[src/rtl/pcie_ts_wr_v2.sv]
// pcie_ts_wr_v2 : PCIe-to-TS write path.
//
// Host DMA beats (64-bit) are packed eight at a time into 512-bit words.
// Each word is written into a two-bank ping-pong TS buffer RAM. When a bank
// is complete, or the host closes the transfer, the bank is handed to the TS
// sender with a one-cycle blk_rdy pulse.
//
// Ports
//   clk_pcie, rst_pcie      : clock, asynchronous active-low reset
//   dma_read_start/end      : one-cycle pulses that open/close a host transfer
//   dma_wdata_en/waddr/wdata: beat valid, byte address within transfer, data
//   dma_wdata_busy          : 1 = beats are not accepted this cycle
//   dvb_wr/waddr/dina       : buffer RAM write port, address = {bank, word}
//   ts_bank_free            : per-bank pulse from the TS sender, bank drained
//   blk_rdy/bank/words      : bank commit pulse with bank index and word count
//   wr_err                  : sticky error, dropped or misaddressed beat
module pcie_ts_wr_v2 #(
    parameter int  BANK_WORDS = 32,
    parameter int  BEATS      = 8,
    parameter int  DATA_W     = 64,
    localparam int WORD_W     = $clog2(BANK_WORDS),
    localparam int BEAT_W     = $clog2(BEATS),
    localparam int OFS_W      = $clog2(DATA_W / 8)
) (
    input  logic                      clk_pcie,
    input  logic                      rst_pcie,
    input  logic                      dma_read_start,
    input  logic                      dma_read_end,
    input  logic                      dma_wdata_en,
    input  logic [31:0]               dma_waddr,
    input  logic [DATA_W-1:0]         dma_wdata,
    output logic                      dma_wdata_busy,
    output logic                      dvb_wr,
    output logic [WORD_W:0]           dvb_waddr,
    output logic [DATA_W*BEATS-1:0]   dvb_dina,
    input  logic [1:0]                ts_bank_free,
    output logic                      blk_rdy,
    output logic                      blk_bank,
    output logic [WORD_W:0]           blk_words,
    output logic                      wr_err
);

    typedef enum logic [2:0] {IDLE, WAIT_BANK, FILL, FLUSH, COMMIT} state_t;

    state_t                    state;
    logic                      cur_bank;
    logic [1:0]                bank_full;
    logic [BEAT_W-1:0]         beat_cnt;
    logic [WORD_W:0]           word_cnt;     // one extra bit so a full bank reads as BANK_WORDS
    logic                      xfer_open;
    logic [DATA_W*BEATS-1:0]   word_buf;
    logic [DATA_W*BEATS-1:0]   buf_next;

    logic [BEAT_W-1:0]         addr_beat;
    logic [WORD_W-1:0]         addr_word;
    logic                      addr_ok;
    logic                      in_fill;
    logic                      beat_take;
    logic                      beat_bad;
    logic                      start_bad;
    logic                      word_done;
    logic                      last_word;
    logic [1:0]                commit_set;

    // Beat address decode: {.., word, beat, byte offset}
    assign addr_beat  = dma_waddr[OFS_W +: BEAT_W];
    assign addr_word  = dma_waddr[OFS_W+BEAT_W +: WORD_W];
    assign addr_ok    = (dma_waddr[OFS_W-1:0] == '0) &&
                        (addr_beat == beat_cnt) &&
                        (addr_word == word_cnt[WORD_W-1:0]);

    assign in_fill    = (state == FILL);
    assign beat_take  = in_fill && dma_wdata_en && addr_ok;
    assign beat_bad   = dma_wdata_en && !(in_fill && addr_ok);
    assign start_bad  = dma_read_start && (state != IDLE);
    assign word_done  = beat_take && (beat_cnt == BEAT_W'(BEATS - 1));
    assign last_word  = (word_cnt == (WORD_W+1)'(BANK_WORDS - 1));
    assign commit_set = (state == COMMIT) ? (2'b01 << cur_bank) : 2'b00;

    assign dma_wdata_busy = !in_fill;

    // Lane merge of the incoming beat; beat 0 lands in the LSBs
    always_comb begin
        buf_next = word_buf;
        buf_next[DATA_W*beat_cnt +: DATA_W] = dma_wdata;
    end

    always_ff @(posedge clk_pcie or negedge rst_pcie) begin
        if (!rst_pcie) begin
            state     <= IDLE;
            cur_bank  <= 1'b0;
            bank_full <= 2'b00;
            beat_cnt  <= '0;
            word_cnt  <= '0;
            xfer_open <= 1'b0;
            word_buf  <= '0;
            dvb_wr    <= 1'b0;
            dvb_waddr <= '0;
            dvb_dina  <= '0;
            blk_rdy   <= 1'b0;
            blk_bank  <= 1'b0;
            blk_words <= '0;
            wr_err    <= 1'b0;
        end else begin
            dvb_wr  <= 1'b0;
            blk_rdy <= 1'b0;

            // A commit setting a bank beats a simultaneous free of that bank
            bank_full <= (bank_full & ~ts_bank_free) | commit_set;

            if (dma_read_end)
                xfer_open <= 1'b0;

            if (dma_read_start && state == IDLE)
                wr_err <= 1'b0;
            if (beat_bad || start_bad)
                wr_err <= 1'b1;

            // Pack stage: accepted beat into the word buffer, full word to RAM
            if (beat_take) begin
                word_buf <= buf_next;
                beat_cnt <= beat_cnt + 1'b1;
                if (word_done) begin
                    dvb_wr    <= 1'b1;
                    dvb_waddr <= {cur_bank, word_cnt[WORD_W-1:0]};
                    dvb_dina  <= buf_next;
                    word_buf  <= '0;
                    beat_cnt  <= '0;
                    word_cnt  <= word_cnt + 1'b1;
                end
            end

            case (state)
                IDLE: begin
                    if (dma_read_start && !dma_read_end) begin
                        xfer_open <= 1'b1;
                        state     <= bank_full[cur_bank] ? WAIT_BANK : FILL;
                    end
                end
                WAIT_BANK: begin
                    if (dma_read_end)
                        state <= IDLE;
                    else if (!bank_full[cur_bank])
                        state <= FILL;
                end
                FILL: begin
                    // A word completing together with end already has data to commit
                    if (word_done && (last_word || dma_read_end))
                        state <= COMMIT;
                    else if (dma_read_end)
                        state <= FLUSH;
                end
                FLUSH: begin
                    // Unwritten lanes are still zero from the last word clear
                    if (beat_cnt != '0) begin
                        dvb_wr    <= 1'b1;
                        dvb_waddr <= {cur_bank, word_cnt[WORD_W-1:0]};
                        dvb_dina  <= word_buf;
                        word_buf  <= '0;
                        beat_cnt  <= '0;
                        word_cnt  <= word_cnt + 1'b1;
                        state     <= COMMIT;
                    end else begin
                        state <= (word_cnt != '0) ? COMMIT : IDLE;
                    end
                end
                COMMIT: begin
                    blk_rdy   <= 1'b1;
                    blk_bank  <= cur_bank;
                    blk_words <= word_cnt;
                    cur_bank  <= ~cur_bank;
                    word_cnt  <= '0;
                    beat_cnt  <= '0;
                    word_buf  <= '0;
                    if (xfer_open && !dma_read_end)
                        state <= bank_full[~cur_bank] ? WAIT_BANK : FILL;
                    else
                        state <= IDLE;
                end
                default: state <= IDLE;
            endcase
        end
    end

endmodule
[config.mk]
export PLATFORM = asap7
export DESIGN_NAME = pcie_ts_wr_v2
export DESIGN_NICKNAME = d
export VERILOG_FILES = /design/src/rtl/pcie_ts_wr_v2.sv
export SDC_FILE = /design/constraint.sdc
export NUM_CORES = 2
export LEC_CHECK = 0
export BUFFER_PORTS_ARGS = -buffer_cell BUFx2_ASAP7_75t_R
export CORE_UTILIZATION = 59
export CORNER = WC
export CTS_CLUSTER_DIAMETER = 5
export DETAILED_ROUTE_END_ITERATION = 10
export MAX_ROUTING_LAYER = M5
export PLACE_DENSITY_LB_ADDON = 0.12
export SLEW_MARGIN = 20
export SYNTH_ARGS = -nofsm -noshare
export SYNTH_HDL_FRONTEND = slang
export SYNTH_SLANG_ARGS = --single-unit
export TNS_END_PERCENT = 1
[constraint.sdc]
# times in ps, capacitances in fF
create_clock -name clk_pcie -period 770 [get_ports clk_pcie]
set_input_delay 38.5 -clock clk_pcie [delete_from_list [all_inputs] [get_ports clk_pcie]]
set_output_delay 38.5 -clock clk_pcie [all_outputs]
set_load 10 [all_outputs]
==> results.txt <==
Status = complete, no violations
Relative slew slack = 20.78%
Synth warnings = 1
VDD IR max = 0.001714 V
Crit Path Class = reg -> reg
Share of the synthesized area in the top cell type = 55.53%
Number of clock sinks = 1056
Max stage delay on crit path = 130 ps
Worst-Margin Slew = 253.5 ps
Unrepaired setup endpoints after global routing = false
Cell Area, Synth = 720.9 um^2
Global route hottest layer = M2
Ant diodes = 0
Gp weighted congestion = 0.6587
Unique masters post-synth = 36
Max FO, Critical Path = 33
Routed vias = 52500
CP delay by family, top = buffers and inverters
Final worst slack = 33.94 ps
Die ar. = 1366 um^2
Core area = 1215 um^2
Pin count of the biggest net entering global routing = 89
Clk buf depth = 3
Maximum clock frequency = 1359 MHz
Cells after synthesis = 4713
Top area cells in the synthesized netlist = DFFASRHQNx1, OA211x2, NAND2x1
Crit share post-route = 95.59%
M3 track demand over resource = 36.00%
Final ANT Viol Nets = 0
Sequential area share after synthesis = 55.53%
Hold Fails Final Rpt = 0
Clk Latency, worst-skew pair = 171 ps
Max Cap Violations = 0
Number of fillers in the final layout = 6197
Post-CTS Hold Buffers = 210
First-pass GRT wire length = 29960 um
Commonest cells after routing, fill and taps aside = DFFASRHQNx1, TIEHIx1, BUFx2, INVx1, NAND2x1
WL/cell = 3.296 um
Post-DP HPWL = 12920 um
Port Buffers = 610
Grt ovf = 0
M4 usage = 9.566%
Worst setup EP type = flip-flop
DRC marker count from the first detailed-route iteration = 1867
Chip width = 36.96 um
Vias/cell = 8.025
Pleak = 9902 nW
DRC = 0
Worst Path Required = 896 ps
Setup crit start kind = flip-flop
Syn_area_per_cell = 0.1530 um^2
Crit path max-delay cell type = DFFASRHQNx1
Vias in the first global route = 44030
H-tree depth = 4
CTS tree = built
Post CTS Setup Buffer Count = 0
Initial Util = 59.33%
GRT Util Overall = 24.32%
Final core utilization = 70.07%
Final Max Slew Viols = 0
Post-route clock skew = 16.18 ps
Critical Path, Cell by Cell = XNOR2x1 > OR4x1 > OR5x1 > BUFx5 > BUFx6f > BUFx16f > AOI21x1 > AO21x1
Die Ht = 36.96 um
PwrDens = 3365 nW/um^2
Clock Root Buffer = BUFx8
Yosys reg bits = 1056
Final min period = 736.1 ps
Arr. time, crit path = 862 ps
Setup_tns = 0 ps
Final Instance Area = 851.4 um^2
Clock-pin slew on the worst setup and hold paths = 15 ps
Fin nets = 6219
DR pass1 iterations = 6
Yosys top cell by area = DFFASRHQNx1
Inserted Clock Buffers = 136
Hold crit path type = in -> reg
Placed instance area = 774.9 um^2
# IOs = 632
Area Overhead vs Synth = 18.11%
Share of cells above drive strength 1 = 29.80%
WL final = 21560 um
Place WS = 75.48 ps
# rows = 129
Grt M2 use = 42.24%
Worst path buffer plus inverter count = 3
Setup violators final = 0
[logic make-up after synthesis]
kind of cell    share of synthesized area (%)
xor+xnor                               0.4106
compound gates                          21.57
buf+inv                                 12.05
simple gates                            10.43
other cells                          0.006067
flops                                   55.53
[sequential cells by signal, indices dropped and copies added, names as in the netlist]
| signal | cells |
|---|---|
| xfer_open | 1 |
| dvb_waddr | 6 |
| wr_err | 1 |
| blk_bank | 1 |
| blk_rdy | 1 |
| beat_cnt | 3 |
| state | 3 |
| bank_full | 2 |
| dvb_dina | 512 |
| dvb_wr | 1 |
| word_cnt | 6 |
| word_buf | 512 |
| blk_words | 6 |
| cur_bank | 1 |
[through the flow]
stage               std cells  hold WS, ps  power (W)
floorplan                5768        10.25   0.001022
global placement         6081        54.13   0.001099
detailed placement       6081        54.46   0.001100
CTS                      6532       0.1194   0.002850
global route             6542        1.265   0.002915
finish                   6542        5.794   0.002865
[power breakdown]
| group | internal [W] | switching, W |
|---|---|---|
| Clock | 0.00113 | 0.000621 |
| Combinational | 0.0000564 | 0.000171 |
| Sequential | 0.000869 | 0.00000893 |
[synthesized netlist by cell type]
| cell type | n |
|---|---|
| AOI21x1 | 328 |
| NAND2x1 | 478 |
| AND4x1 | 11 |
| XNOR2x1 | 5 |
| OR4x1 | 8 |
| AND2x2 | 19 |
| NOR3x1 | 3 |
| OR5x1 | 18 |
| AOI221x1 | 1 |
| OR3x1 | 81 |
| BUFx2 | 512 |
| OA21x2 | 193 |
| XNOR2x2 | 5 |
| BUFx12f | 3 |
| OA211x2 | 410 |
| DFFASRHQNx1 | 1056 |
| OAI22x1 | 33 |
| INVx1 | 627 |
| BUFx4f | 2 |
| AND5x1 | 6 |
| XOR2x2 | 8 |
| NOR2x1 | 115 |
| TIEHIx1 | 1 |
| AO22x1 | 36 |
| AND2x4 | 1 |
| INVx2 | 1 |
| AOI211x1 | 2 |
| AO221x1 | 55 |
| AO32x1 | 1 |
| BUFx3 | 239 |
| BUFx6f | 1 |
| AO21x1 | 316 |
| OR2x2 | 6 |
| AND3x1 | 99 |
| OAI21x1 | 32 |
| OA22x2 | 1 |
[routing by layer]
| metal | routed length, um | up-vias |
|---|---|---|
| M1 | - | 16890 |
| M2 | 6078 | 29360 |
| M3 | 10190 | 5488 |
| M4 | 4362 | 759 |
| M5 | 930 | 0 |
| M6 | 0 | 0 |
| M7 | 0 | - |
[final cells by class]
class | count | area [um^2] | share of cell area (%)
sequential | 1056 | 400.3 | 47.02
multi-input combinational | 2271 | 233.7 | 27.45
timing repair buffer | 967 | 76.34 | 8.966
clock buffer | 178 | 51.19 | 6.012
tie | 1056 | 46.19 | 5.425
inverter | 628 | 27.50 | 3.230
tap | 323 | 9.419 | 1.106
clock inverter | 63 | 6.794 | 0.7980
[worst min-delay path, cell delays in order]
cell,delay (ps)
BUFx2,23
BUFx2,64
OA211x2,65
[final timing paths]
| kind | from | to | slack [ps] | depth (start not counted) |
|---|---|---|---|---|
| max | beat_cnt[1] | dvb_dina[188] | 34 | 8 |
| min | dma_wdata[52] | word_buf[308] | 6 | 3 |
| max in group asynchronous | rst_pcie | dvb_dina[433] | 501 | 7 |
| max reg2reg | beat_cnt[1] | dvb_dina[188] | 34 | 8 |
| min reg2reg | word_buf[409] | dvb_dina[409] | 72 | 1 |
| min in group asynchronous | rst_pcie | word_buf[86] | 18 | 5 |
No activity file was read; power rests on OpenSTA's default activity.
